**src/rtl/block_prefilter_pkg.sv**
```systemverilog
// Shared types, ASCII constants and byte classification helpers for block_prefilter.
package block_prefilter_pkg;

    typedef enum logic [1:0] {
        START = 2'd0,
        SPACE = 2'd1,
        WORD  = 2'd2,
        TAIL  = 2'd3
    } state_t;

    localparam logic [7:0] ASCII_SPACE = 8'h20;
    localparam logic [7:0] ASCII_TAB   = 8'h09;
    localparam logic [7:0] ASCII_LF    = 8'h0A;
    localparam logic [7:0] ASCII_CR    = 8'h0D;
    localparam logic [7:0] ASCII_DEL   = 8'h7F;

    function automatic logic is_ws(input logic [7:0] b);
        return (b == ASCII_SPACE) || (b == ASCII_TAB) ||
               (b == ASCII_LF)    || (b == ASCII_CR);
    endfunction

    // Only 'A'..'Z' move; punctuation in 0x40..0x5F must stay untouched.
    function automatic logic [7:0] fold_case(input logic [7:0] b);
        if ((b >= 8'h41) && (b <= 8'h5A)) begin
            return b + 8'h20;
        end
        return b;
    endfunction

    // Control codes other than whitespace, plus DEL and everything above.
    function automatic logic is_nonprint(input logic [7:0] b);
        return ((b < ASCII_SPACE) && !is_ws(b)) || (b >= ASCII_DEL);
    endfunction

endpackage

```
**src/rtl/prefilter_fifo.sv**
```systemverilog
// DEPTH x 8 synchronous FIFO; extra pointer bit separates full from empty.
module prefilter_fifo
    import block_prefilter_pkg::*;
#(
    parameter int DEPTH = 4
) (
    input  logic       clk,
    input  logic       reset,
    input  logic       wr_en,
    input  logic [7:0] wr_data,
    input  logic       rd_en,
    output logic [7:0] rd_data,
    output logic       full,
    output logic       empty
);

    localparam int AW = $clog2(DEPTH);

    logic [7:0]  mem [DEPTH];
    logic [AW:0] wr_ptr;
    logic [AW:0] rd_ptr;
    logic        do_wr;
    logic        do_rd;

    assign empty   = (wr_ptr == rd_ptr);
    assign full    = (wr_ptr[AW] != rd_ptr[AW]) && (wr_ptr[AW-1:0] == rd_ptr[AW-1:0]);
    assign do_wr   = wr_en && !full;
    assign do_rd   = rd_en && !empty;
    // Drive zero when empty so nothing stale is visible after reset.
    assign rd_data = empty ? 8'h00 : mem[rd_ptr[AW-1:0]];

    // Pointer update; simultaneous read and write leave occupancy unchanged.
    always_ff @(posedge clk or negedge reset) begin
        if (!reset) begin
            wr_ptr <= '0;
            rd_ptr <= '0;
        end else begin
            if (do_wr) wr_ptr <= wr_ptr + 1'b1;
            if (do_rd) rd_ptr <= rd_ptr + 1'b1;
        end
    end

    // Storage array, cleared on reset so a mid-stream reset leaves no residue.
    always_ff @(posedge clk or negedge reset) begin
        if (!reset) begin
            for (int i = 0; i < DEPTH; i++) mem[i] <= 8'h00;
        end else if (do_wr) begin
            mem[wr_ptr[AW-1:0]] <= wr_data;
        end
    end

endmodule

```
**src/rtl/block_prefilter.sv**
```systemverilog
// Byte-stream normaliser ahead of block_checker: case fold, whitespace
// collapse, guaranteed leading/trailing space, word counting.
// Optional build macro DROP_NONPRINT_EN discards non-printable bytes.
//
// state | meaning
// START | emit the stream-leading space, no input taken
// SPACE | last emitted byte was a space; whitespace is swallowed
// WORD  | inside a word; whitespace emits one space
// TAIL  | stream ended mid-word; emit the trailing space
module block_prefilter
    import block_prefilter_pkg::*;
#(
    parameter int DEPTH = 4,
    parameter int CNT_W = 16
) (
    input  logic             clk,
    input  logic             reset,
    input  logic             in_valid,
    output logic             in_ready,
    input  logic [7:0]       in_data,
    input  logic             in_last,
    output logic             out_valid,
    input  logic             out_ready,
    output logic [7:0]       out_data,
    output logic [CNT_W-1:0] word_count,
    output logic             busy
);

    state_t     state;
    state_t     state_nxt;
    logic       fifo_full;
    logic       fifo_empty;
    logic       wr_en;
    logic [7:0] wr_data;
    logic       word_inc;
    logic       accept;
    logic       byte_ws;
    logic       byte_drop;

    assign byte_ws = is_ws(in_data);
`ifdef DROP_NONPRINT_EN
    assign byte_drop = is_nonprint(in_data);
`else
    assign byte_drop = 1'b0;
`endif

    assign in_ready  = ((state == SPACE) || (state == WORD)) && !fifo_full;
    assign accept    = in_valid && in_ready;
    assign out_valid = !fifo_empty;
    assign busy      = !fifo_empty || (state != SPACE);

    prefilter_fifo #(.DEPTH(DEPTH)) u_fifo (
        .clk     (clk),
        .reset   (reset),
        .wr_en   (wr_en),
        .wr_data (wr_data),
        .rd_en   (out_ready),
        .rd_data (out_data),
        .full    (fifo_full),
        .empty   (fifo_empty)
    );

    // State register.
    always_ff @(posedge clk or negedge reset) begin
        if (!reset) state <= START;
        else        state <= state_nxt;
    end

    // Next state and FIFO write; at most one write per cycle.
    always_comb begin
        state_nxt = state;
        wr_en     = 1'b0;
        wr_data   = ASCII_SPACE;
        word_inc  = 1'b0;
        case (state)
            START: begin
                if (!fifo_full) begin
                    wr_en     = 1'b1;
                    state_nxt = SPACE;
                end
            end
            SPACE: begin
                // Whitespace, dropped bytes and a bare in_last all leave us here.
                if (accept && !byte_drop && !byte_ws) begin
                    wr_en     = 1'b1;
                    wr_data   = fold_case(in_data);
                    word_inc  = 1'b1;
                    state_nxt = in_last ? TAIL : WORD;
                end
            end
            WORD: begin
                if (accept) begin
                    if (byte_drop) begin
                        // A dropped final byte still closes the word.
                        if (in_last) begin
                            wr_en     = 1'b1;
                            state_nxt = SPACE;
                        end
                    end else if (byte_ws) begin
                        wr_en     = 1'b1;
                        state_nxt = SPACE;
                    end else begin
                        wr_en     = 1'b1;
                        wr_data   = fold_case(in_data);
                        state_nxt = in_last ? TAIL : WORD;
                    end
                end
            end
            TAIL: begin
                if (!fifo_full) begin
                    wr_en     = 1'b1;
                    state_nxt = SPACE;
                end
            end
            default: state_nxt = START;
        endcase
    end

    // Saturating word counter.
    always_ff @(posedge clk or negedge reset) begin
        if (!reset) begin
            word_count <= '0;
        end else if (word_inc && (word_count != {CNT_W{1'b1}})) begin
            word_count <= word_count + CNT_W'(1);
        end
    end

endmodule

```
**config.mk**
```make
export PLATFORM = ihp-sg13g2
export DESIGN_NAME = block_prefilter
export DESIGN_NICKNAME = d
export VERILOG_FILES = /design/src/rtl/block_prefilter_pkg.sv /design/src/rtl/prefilter_fifo.sv /design/src/rtl/block_prefilter.sv
export SDC_FILE = /design/constraint.sdc
export NUM_CORES = 1
export LEC_CHECK = 0
export BUFFER_PORTS_ARGS = -buffer_cell sg13g2_buf_2
export CORE_MARGIN = 22
export CORE_UTILIZATION = 50
export DETAILED_ROUTE_END_ITERATION = 10
export PLACE_DENSITY = 0.82
export SLEW_MARGIN = 5
export SYNTH_ARGS = -nofsm -noshare
export SYNTH_HDL_FRONTEND = slang
export SYNTH_SLANG_ARGS = --single-unit
```
**constraint.sdc**
```tcl
create_clock -name clk -period 2.3 [get_ports clk]
set_input_delay 0.46 -clock clk [delete_from_list [all_inputs] [get_ports clk]]
set_output_delay 0.46 -clock clk [all_outputs]
set_load 0.005 [all_outputs]
```
==> results of run 1 <==
==> per-stage QoR <==
stage | instance area, sq um | hold slack, ns
after floorplan | 5350 | 0.266
after detailed placement | 5680 | 0.285
after global placement | 5680 | 0.281
after CTS | 5810 | 0.302
final | 5810 | 0.296
after global routing | 5810 | 0.317
==> cell usage after synthesis <==
cell,count
dfrbpq_1,56
a21o_1,29
xnor2_1,20
and4_1,19
nor2_1,17
and2_1,15
nand3_1,12
nand4_1,11
inv_1,10
mux4_1,8
o21ai_1,8
buf_2,7
nand2_1,7
buf_1,6
nand2b_1,6
nor2b_1,5
a22oi_1,4
nor4_1,4
a21oi_1,3
and3_1,3
nor3_1,3
a221oi_1,2
buf_4,2
buf_8,2
mux2_1,2
or2_1,2
xor2_1,2
a21oi_2,1
buf_16,1
nand3b_1,1
nor3_2,1
nor4_2,1
or3_1,1
==> power by group <==
group / total (W) / internal [W] / switching, W
logic: 0.00128 / 0.000638 / 0.000646
registers: 0.00195 / 0.00178 / 0.000169
clock network: 0.000342 / 0.000144 / 0.000198
total: 0.00358 / 0.00256 / 0.00101
==> how the worst min path moves through the flow <==
| stage | start | endpoint | slack (ns) | depth (start not counted) |
|---|---|---|---|---|
| after CTS | u_fifo.rd_ptr[2] | u_fifo.rd_ptr[2] | 0.30 | 1 |
| after global routing | u_fifo.rd_ptr[2] | u_fifo.rd_ptr[2] | 0.32 | 1 |
| after detailed placement | u_fifo.rd_ptr[2] | u_fifo.rd_ptr[2] | 0.29 | 1 |
| after floorplan | u_fifo.mem[29] | u_fifo.mem[29] | 0.27 | 2 |
| after global placement | u_fifo.wr_ptr[2] | u_fifo.wr_ptr[2] | 0.28 | 1 |
| final | u_fifo.rd_ptr[2] | u_fifo.rd_ptr[2] | 0.30 | 1 |
==> sequential cells by signal, summed over array words and instances, names as in the netlist <==
| name | count |
|---|---|
| state | 2 |
| u_fifo.wr_ptr | 3 |
| word_count | 16 |
| u_fifo.mem | 32 |
| u_fifo.rd_ptr | 3 |
==> metal layers <==
layer   track usage, %  part of all wire, %  vias up
Metal4           0.322                  5.4        0
Metal1               -                    -     1148
Metal3            8.97                   41       79
Metal2            17.3                   54     1056
Metal5               0                    0        -
==> cell usage in the layout (no fill, tap or decap) <==
cell      count
a21o_1       29
a21oi_1       3
a21oi_2       1
a221oi_1      2
a22oi_1       4
and2_1       15
and3_1        3
and4_1       19
buf_1        29
buf_2        39
buf_4         9
dfrbpq_1     56
inv_1        10
mux2_1        2
mux4_1        8
nand2_1       7
nand2b_1      6
nand3_1      12
nand3b_1      1
nand4_1      11
nor2_1       17
nor2b_1       5
nor3_1        3
nor3_2        1
nor4_1        4
nor4_2        1
o21ai_1       8
or2_1         2
or3_1         1
xnor2_1      20
xor2_1        2
==> area by class of cell <==
type | instances | area [sq um]
inverter | 10 | 54.4
multi-input combinational | 187 | 2320
clock buffer | 9 | 131
fill | 578 | 4720
timing repair buffer | 68 | 564
sequential | 56 | 2740
==> critical path, stage by stage, from the launching register on <==
cell	delay (ns)
dfrbpq_1	0.36
xor2_1	0.18
nor2_1	0.11
nand2_1	0.18
buf_1	0.19
and2_1	0.10
buf_2	0.07
==> cell families (layout without fill, tap and decap cells) <==
group / Yosys count / count (layout) / synth area share [%]
AND/OR/NAND/NOR: 108 / 108 / 20.7
flip-flops: 56 / 56 / 51.3
AO/OA/AOI/OAI: 47 / 47 / 10.4
buffers and inverters: 28 / 87 / 5.29
XOR/XNOR: 22 / 22 / 5.97
multiplexers: 10 / 10 / 6.38
==> metrics.cfg, run 1 <==
[drt]
ant_nets = 0
wl_metal4_microns = 531
routed-wl-metal3_microns = 4040
routed_wl_microns = 9920
viasPerCell = 6.92
drcViolationCount = 0
drt_iter0_drc = 133
firstDrtPassIters = 4
wl_per_cell_microns = 30.0
drt-metal2-wl_microns = 5340
vias = 2283

[synthesis]
synth_area_leaders = dfrbpq_1, a21o_1, mux4_1, xnor2_1, and4_1
avgSynthCellArea_sq_um = 19.7
synth_fp_nets = 284
ys_types = 33
synth_top_area_share_pct = 51.3
synth_top_cell_by_area = dfrbpq_1
synth-seq-cells = 56
synth_cells = 271
yosysWarningCount = 1
syn-cell-area_sq_um = 5350
synth-seq-area-share_pct = 51.3

[sta]
timing.slew.headroom_pct = 84.0
setup_viol = 0
hold_violations = 0
grt_setup_unrepaired = false
worst_pin_slew_ns = 0.400
period_share_pct = 81.8
drv_fanout = 0
max_freq_ghz = 0.531
post-route-worst-setup-slack_ns = 0.418
final_max_slew_viol_count = 0
fin_skew_ns = 0.00877
post-route-min-period_ns = 1.88
tns_ns = 0

[pwr]
leakage_nw = 322
power_w = 0.00358
p_per_area_nw_per_um2 = 615
vdd_drop_max_uv = 4700

[critical_path]
r2r_start = u_fifo.rd_ptr[0]
crit_arrival_ns = 1.42
crit-reg2reg-capture = u_fifo.mem[9]
worst-setup-path-type = reg -> out
cp.required_ns = 1.84
critical_path.startpoint_type = flip-flop
crit_end = out_data[4]
reg2regPathDepth = 7
worstSetupStartpoint = u_fifo.rd_ptr[0]
critPathCaptureType = primary output
regToRegSetupSlack_ns = 0.62
crit_fanout = 8

[clock_tree]
insertion_delay_ns = 0.24
cts_htree_levels = 3
clk_pin_slew_ns = 0.05
cts_buffers = 9
cts_setup_buffers = 0
cts_num_sinks = 56
ctsHoldBuffers = 0
cts_root_buffer = buf_4
ctsResizeCount = 0
clock_path_buffers = 2
cts_tree = done

[die]
initial_core_util_pct = 50.8
num_rows = 27
dieWidth_microns = 147
pin_count = 40
tap_cells = 0
dieArea_sq_um = 21700
core_area_sq_um = 10500
die-height_microns = 147

[final_layout]
area_growth_pct = 8.72
fin_cells = 330
layout.nets = 345
num_antenna_cells = 0
final_core_util_pct = 55.2
drive_above_1_share_pct = 15.5

[grt]
grtUsageTotal_pct = 6.36
antenna_found_initial = 0
grt-ovfl-total = 0
grt_pass1_vias = 2327
grt_first_pass_wirelength_microns = 15400
grt_max_degree = 9

[placement]
gp_congestion = 0.483
dp.cells = 321
pre_cts_ws_ns = 0.441
dpl.hpwl_microns = 7850
io_buffers = 39

[worst_hold_path]
min_path_type = reg -> reg

[flow_run]
max_cap_viol_count = 0

[outcome]
outcome = complete, no violations

(Power assumes the default switching activity.)
==> run 2: changes to the inputs <==
ABC_AREA = 1   (was default)
PLACE_DENSITY = 0.85   (was 0.82)
clock period = 1.59 ns   (was 2.3 ns; I/O delays follow)
==> metrics.cfg, run 2 <==
[pwr]
vdd_drop_max_uv = 6180  ; +31%
clockPowerShare_pct = 11.6  ; +2.0 points
pwr-share-comb_pct = 35.9  ; about the same
p_per_area_nw_per_um2 = 782  ; +27%
p_int_w = 0.00346  ; +35%
seq_power_share_pct = 52.5  ; -2.1 points
netSwitchingPower_w = 0.00152  ; +50%
p_sw_share_pct = 30.5  ; +2.2 points
leakage_nw = 270  ; -16%

[final_layout]
regMostFlops = u_fifo.mem
largest_reg_flops = 32  ; unchanged
fin_area_sq_um = 6360  ; +9.5%
num_antenna_cells = 0  ; unchanged
final_cell_mix = buf_1, dfrbpq_1, nand2_1, buf_2, o21ai_1
area_growth_pct = 20.8
multi_input_area_sq_um = 2250  ; -3.2%
regArea_sq_um = 2750  ; +0.40%
n_fill_cell = 503  ; -13%
reg.largest.list = u_fifo.mem (32), word_count (16)
layout.nets = 458  ; +33%
final_common_cell = buf_1
drive_above_1_share_pct = 26.0  ; +11 points

[placement]
io_buffers = 39  ; unchanged
pre_cts_ws_ns = 0.00880  ; -0.432 ns
dpl.hpwl_microns = 7990  ; +1.8%
placed_area_sq_um = 5890  ; +3.6%
gp_congestion = 0.481  ; -0.37%

[clock_tree]
cts_tree = done
clk_pin_slew_ns = 0.05  ; about the same
clock_path_buffers = 2  ; unchanged
ctsHoldBuffers = 0  ; unchanged
cts_num_sinks = 56  ; unchanged
cts_htree_levels = 3  ; unchanged
insertion_delay_ns = 0.24  ; about the same
cts_root_buffer = buf_4
cts_buffers = 9  ; unchanged

[critical_path]
crit-reg2reg-capture = word_count[6]
cp.required_ns = 1.71  ; -0.13 ns
crit_arrival_ns = 1.71  ; +0.29 ns
crit_fanout = 4  ; -4
worst-setup-path-type = reg -> reg
critical_path.startpoint_type = flip-flop
reg2regPathDepth = 15  ; +8
regToRegSetupSlack_ns = 0.009  ; -0.61 ns
r2r_start = word_count[1]
critPathCaptureType = flip-flop

[die]
num_rows = 26  ; -3.7%
dieArea_sq_um = 21500  ; -1.0%
initial_core_util_pct = 52.4  ; +1.7 points
die-height_microns = 147  ; -0.51%
core_area_sq_um = 10000  ; -4.6%
pin_count = 40  ; unchanged
dieWidth_microns = 147  ; -0.51%
tap_cells = 0  ; unchanged

[grt]
grt-ovfl-total = 0  ; unchanged
grt_max_degree = 9  ; unchanged
grt_first_pass_wirelength_microns = 16500  ; +6.7%
antenna_found_initial = 0  ; unchanged
grtUsageTotal_pct = 6.70  ; +0.34 points
grt_pass1_vias = 2600  ; +12%

[sta]
fin_skew_ns = 0.00729  ; -0.00148 ns
max_freq_ghz = 0.633
setup_viol = 0  ; unchanged
post-route-worst-setup-slack_ns = 0.00910  ; -0.409 ns
timing.slew.headroom_pct = 91.2  ; +7.1 points
worst_pin_slew_ns = 0.221  ; -0.179 ns
final_max_slew_viol_count = 0  ; unchanged
hold_violations = 0  ; unchanged
holdWs_ns = 0.258  ; -0.0379 ns
drv_fanout = 0  ; unchanged
post-route-min-period_ns = 1.58
period_share_pct = 99.4
grt_setup_unrepaired = true

[synthesis]
ys_types = 24  ; -27%
synth_common_cells = nand2_1, dfrbpq_1, o21ai_1
synth_top_area_share_pct = 52.1  ; +0.76 points
synth.most_common_cell = nand2_1
avgSynthCellArea_sq_um = 15.4  ; -22%
syn-cell-area_sq_um = 5270  ; -1.5%
synth_top_cell_by_area = dfrbpq_1
synth_ff_type = dfrbpq_1
synth-seq-area-share_pct = 52.1  ; +0.76 points
synth_area_leaders = dfrbpq_1, nand2_1, o21ai_1, nand2_2, inv_1
synth_fp_nets = 355  ; +25%
synth-seq-cells = 56  ; unchanged
synth_cells = 342  ; +26%
yosysWarningCount = 1  ; unchanged

[outcome]
outcome = complete, no violations

[drt]
viasPerCell = 5.98  ; -14%
routed-wl-metal3_microns = 4450  ; +10%
vias = 2691  ; +18%
wl_metal4_microns = 482  ; -9.2%
wl_per_cell_microns = 24.6  ; -18%
firstDrtPassIters = 4  ; unchanged
drcViolationCount = 0  ; unchanged
drt-metal2-wl_microns = 6060  ; +13%
ant_nets = 0  ; unchanged
drt_iter0_drc = 182  ; +37%
routed_wl_microns = 11100  ; +11%

[worst_hold_path]
hold_depth = 3  ; +2
min_path_type = in -> reg
hold_end = state[0]
holdCritStartpoint = in_last

[flow_run]
max_cap_viol_count = 0  ; unchanged

## run 2: changes by cell type after synthesis, sizes merged, moves of 6 or more
cell | previous run | this run
inv | 10 | 39
and4 | 19 | 0
nand2 | 7 | 82
mux4 | 8 | 0
o21ai | 8 | 44
nor2 | 17 | 27
a21o | 29 | 0
nand4 | 11 | 2
buf | 18 | 12
and2 | 15 | 0
xnor2 | 20 | 10
a221oi | 2 | 8
a21oi | 4 | 15
nand3 | 12 | 20
## run 2: critical path, stage by stage (launching register included)
cell and delay (ns):
dfrbpq_2 0.20, nand2_2 0.07, nor3_2 0.10, buf_1 0.09, buf_1 0.07, buf_1 0.07, buf_1 0.07, buf_1 0.07
buf_1 0.07, buf_1 0.06, buf_1 0.06, buf_1 0.11, nand3_1 0.12, xnor2_1 0.12, nand3_1 0.14, nand2_2 0.04
## run 2: area by class of cell
| type | instances | area share, % |
|---|---|---|
| Sequential cell | 56 | 43.3 |
| Multi-Input combinational cell | 235 | 35.3 |
| Timing Repair Buffer | 104 | 15.2 |
| Inverter | 39 | 3.39 |
| Clock buffer | 16 | 2.85 |
## run 2: worst max path at each step
stage / from / to / slack, ns
floorplan: word_count[0] / word_count[4] / -0.02
global placement: in_data[2] / u_fifo.mem[6] / 0.07
detailed placement: in_data[2] / u_fifo.mem[6] / 0.009
CTS: u_fifo.wr_ptr[0] / out_data[7] / 0.02
global route: word_count[1] / word_count[6] / -0.12
finish: word_count[1] / word_count[6] / 0.009
## run 2: through the flow
stage | TNS, ns | utilization [%] | power [W] | cells
after detailed placement | 0 | 58.6 | 0.00424 | 414
after CTS | 0 | 60.6 | 0.00481 | 431
after floorplan | -0.176 | - | 0.00356 | 342
after global routing | -0.974 | 63.3 | 0.00522 | 450
final | 0 | 63.3 | 0.00498 | 450
after global placement | 0 | 58.6 | 0.00418 | 414
## run 2: cells by family (layout without fill, tap and decap cells)
| family | after synthesis | count (layout) | synth area share [%] |
|---|---|---|---|
| AOI/OAI and AO/OA | 69 | 69 | 12.8 |
| xor gates and xnor gates | 14 | 14 | 3.86 |
| buffers and inverters | 51 | 159 | 6.44 |
| DFF | 56 | 56 | 52.1 |
| and+or+nand+nor | 152 | 152 | 24.9 |
## run 2: power by group through the flow
stage                     sequential (W)  combinational, W  clock [W]
after detailed placement         0.00264           0.00161          0
after CTS                        0.00261           0.00162   0.000579
after global placement           0.00262           0.00156          0
after global routing             0.00263           0.00196   0.000628
final                            0.00261           0.00179   0.000579
after floorplan                  0.00259          0.000974          0
## run 2: what timing repair did
action | CTS | global route
setup buffers | 1 | 19
setup endpoints to repair | 9 | 23
gates resized for setup | 2 | 34
pin swaps | 0 | 9
## run 2: routing by layer
layer | share of wire, % | GRT usage [%]
Metal2 | 55 | 17.9
Metal3 | 40 | 9.91
Metal4 | 4.4 | 0
Metal5 | 0.54 | 0
==> run 3: changes to the inputs <==
CORE_UTILIZATION = 52   (was 50)
PLACE_DENSITY = 0.88   (was 0.85)
==> metrics.cfg, run 3 (synthesis gave the netlist of run 2 again) <==
[outcome]
outcome = complete, no violations

[final_layout]
fin_area_sq_um = 6280  ; -1.4%
regMostFlops = u_fifo.mem
multi_input_area_sq_um = 2220  ; -1.1%
area_growth_pct = 19.1
reg.largest.list = u_fifo.mem (32), word_count (16)
largest_reg_flops = 32  ; unchanged
fin_cells = 446  ; -0.89%
final_common_cell = nand2_1
n_fill_cell = 485  ; -3.6%
num_antenna_cells = 0  ; unchanged
layout.nets = 454  ; -0.87%
drive_above_1_share_pct = 23.1  ; -2.9 points
final_cell_mix = nand2_1, buf_1, dfrbpq_1
regArea_sq_um = 2750  ; about the same

[drt]
drt_iter0_drc = 128  ; -30%
wl_per_cell_microns = 23.2  ; -5.4%
routed_wl_microns = 10400  ; -6.2%
ant_nets = 0  ; unchanged
viasPerCell = 5.96  ; -0.30%
drcViolationCount = 0  ; unchanged
firstDrtPassIters = 4  ; unchanged
vias = 2659  ; -1.2%

[sta]
setup_viol = 0  ; unchanged
grt_setup_unrepaired = true
tns_ns = 0  ; unchanged
period_share_pct = 99.7  ; +0.27 points
hold_violations = 0  ; unchanged
worst_pin_slew_ns = 0.219  ; -0.00215 ns
drv_fanout = 0  ; unchanged
timing.slew.headroom_pct = 91.3  ; about the same
fin_skew_ns = 0.00594  ; -0.00136 ns
max_freq_ghz = 0.631  ; -0.28%
post-route-min-period_ns = 1.59  ; +0.00436 ns
holdWs_ns = 0.281  ; +0.0233 ns
final_max_slew_viol_count = 0  ; unchanged

[critical_path]
critPathTopFamily = simple AND/OR/NAND/NOR gates
critical_path.startpoint_type = flip-flop
slowest_delay_ns = 0.20  ; about the same
crit_fanout = 8  ; +4
cp_num_buf_inv = 2  ; -7
path_common_cell = nand2_2
crit_arrival_ns = 1.71  ; about the same
critPathCaptureType = flip-flop
critPathSlowestCell = dfrbpq_2
worst-setup-path-type = reg -> reg
crit_chain = nand2_2 > nor3_2 > nand4_1 > nor3_2 > nand3_1 > nor3_2 > nand3_1 > buf_1 > nand2_2 > buf_8 > nand2_2 > nand2_2
cp.required_ns = 1.71  ; about the same

[die]
dieArea_sq_um = 20900  ; -2.7%
core_area_sq_um = 9860  ; -1.9%
initial_core_util_pct = 53.4  ; +1.0 points
pin_count = 40  ; unchanged
num_rows = 26  ; unchanged
dieWidth_microns = 145  ; -1.4%
tap_cells = 0  ; unchanged
die-height_microns = 145  ; -1.4%

[clock_tree]
cts_num_sinks = 56  ; unchanged
cts_buffers = 9  ; unchanged
clock_path_buffers = 2  ; unchanged
insertion_delay_ns = 0.24  ; about the same
cts_tree = done
cts_htree_levels = 3  ; unchanged
cts_root_buffer = buf_4
ctsHoldBuffers = 0  ; unchanged
clk_pin_slew_ns = 0.06  ; about the same

[placement]
dpl.hpwl_microns = 8070  ; +0.98%
placed_area_sq_um = 5890  ; unchanged
dp.cells = 414  ; unchanged
io_buffers = 39  ; unchanged
gp_congestion = 0.507  ; +5.4%

[grt]
grt_max_degree = 9  ; unchanged
grt_pass1_vias = 2581  ; -0.73%
antenna_found_initial = 0  ; unchanged
grt-ovfl-total = 0  ; unchanged
grtUsageTotal_pct = 6.61  ; -0.090 points
grt_first_pass_wirelength_microns = 16000  ; -2.6%

[flow_run]
max_cap_viol_count = 0  ; unchanged

[pwr]
p_per_area_nw_per_um2 = 787  ; +0.65%
vdd_drop_max_uv = 8410  ; +36%
leakage_nw = 260  ; -3.7%
power_w = 0.00494  ; -0.73%

[worst_hold_path]
min_path_type = in -> reg

run 3: changes by cell type in the layout (fill, tap and decap cells not counted), moves of 2 or more:
cell / change
buf_8: -3
a21oi_1: -2
nand2_2: -7
a21oi_2: +2
nand2_1: +7
buf_2: -6
buf_4: +4
run 3: per-stage QoR:
step           utilization, %  setup WS, ns
2_1_floorplan               -       -0.0184
3_3_place_gp             59.7        0.0411
3_5_place_dp             59.7       -0.0463
4_1_cts                  61.7       0.00501
5_1_grt                  63.7        -0.145
6_report                 63.7       0.00474
run 3: final cells by class:
type	instances	share of cell area [%]
multi-input cells	235	35.4
flip-flops and latches	56	43.9
inverters	39	3.41
repair buffers	100	14.4
clock buffers	16	2.89
run 3: power breakdown:
group / total, W / internal [W] / switching [W]
sequential: 0.00259 / 0.00244 / 0.000146
clock: 0.000564 / 0.000258 / 0.000305
combinational: 0.00179 / 0.000744 / 0.00104
run 3: path summary, 6_finish.rpt:
path                                      from             end  cells past startpoint  slack, ns
worst max register to register   word_count[0]  word_count[10]                     12      0.005
min in group asynchronous                reset   word_count[1]                      2       0.48
worst max-delay path             word_count[0]  word_count[10]                     12      0.005
worst min-delay path                   in_last        state[0]                      3       0.28
worst min register to register  u_fifo.mem[23]  u_fifo.mem[23]                      2       0.30
max in group asynchronous                reset   u_fifo.mem[7]                      3       0.82
run 3: worst reg2reg max path, stage by stage, from the launching register on:
cell and delay, ns:
dfrbpq_2 0.20, nand2_2 0.06, nor3_2 0.11, nand4_1 0.17, nor3_2 0.13, nand3_1 0.15, nor3_2 0.14, nand3_1 0.13
buf_1 0.10, nand2_2 0.08, buf_8 0.11, nand2_2 0.05, nand2_2 0.03
run 3: what timing repair did:
item	in CTS	in global routing
resized for setup	5	19
setup buffers	0	16
endpoints found under the setup margin	6	48
pin swaps	0	12
run 3: routing by layer:
layer | routed length [microns] | share of wire, % | global-route usage (%) | vias up
Metal1 | - | - | - | 1361
Metal2 | 5610 | 54 | 17.7 | 1215
Metal3 | 4280 | 41 | 9.52 | 83
Metal4 | 475 | 4.6 | 0.241 | 0
Metal5 | 0 | 0 | 0 | -
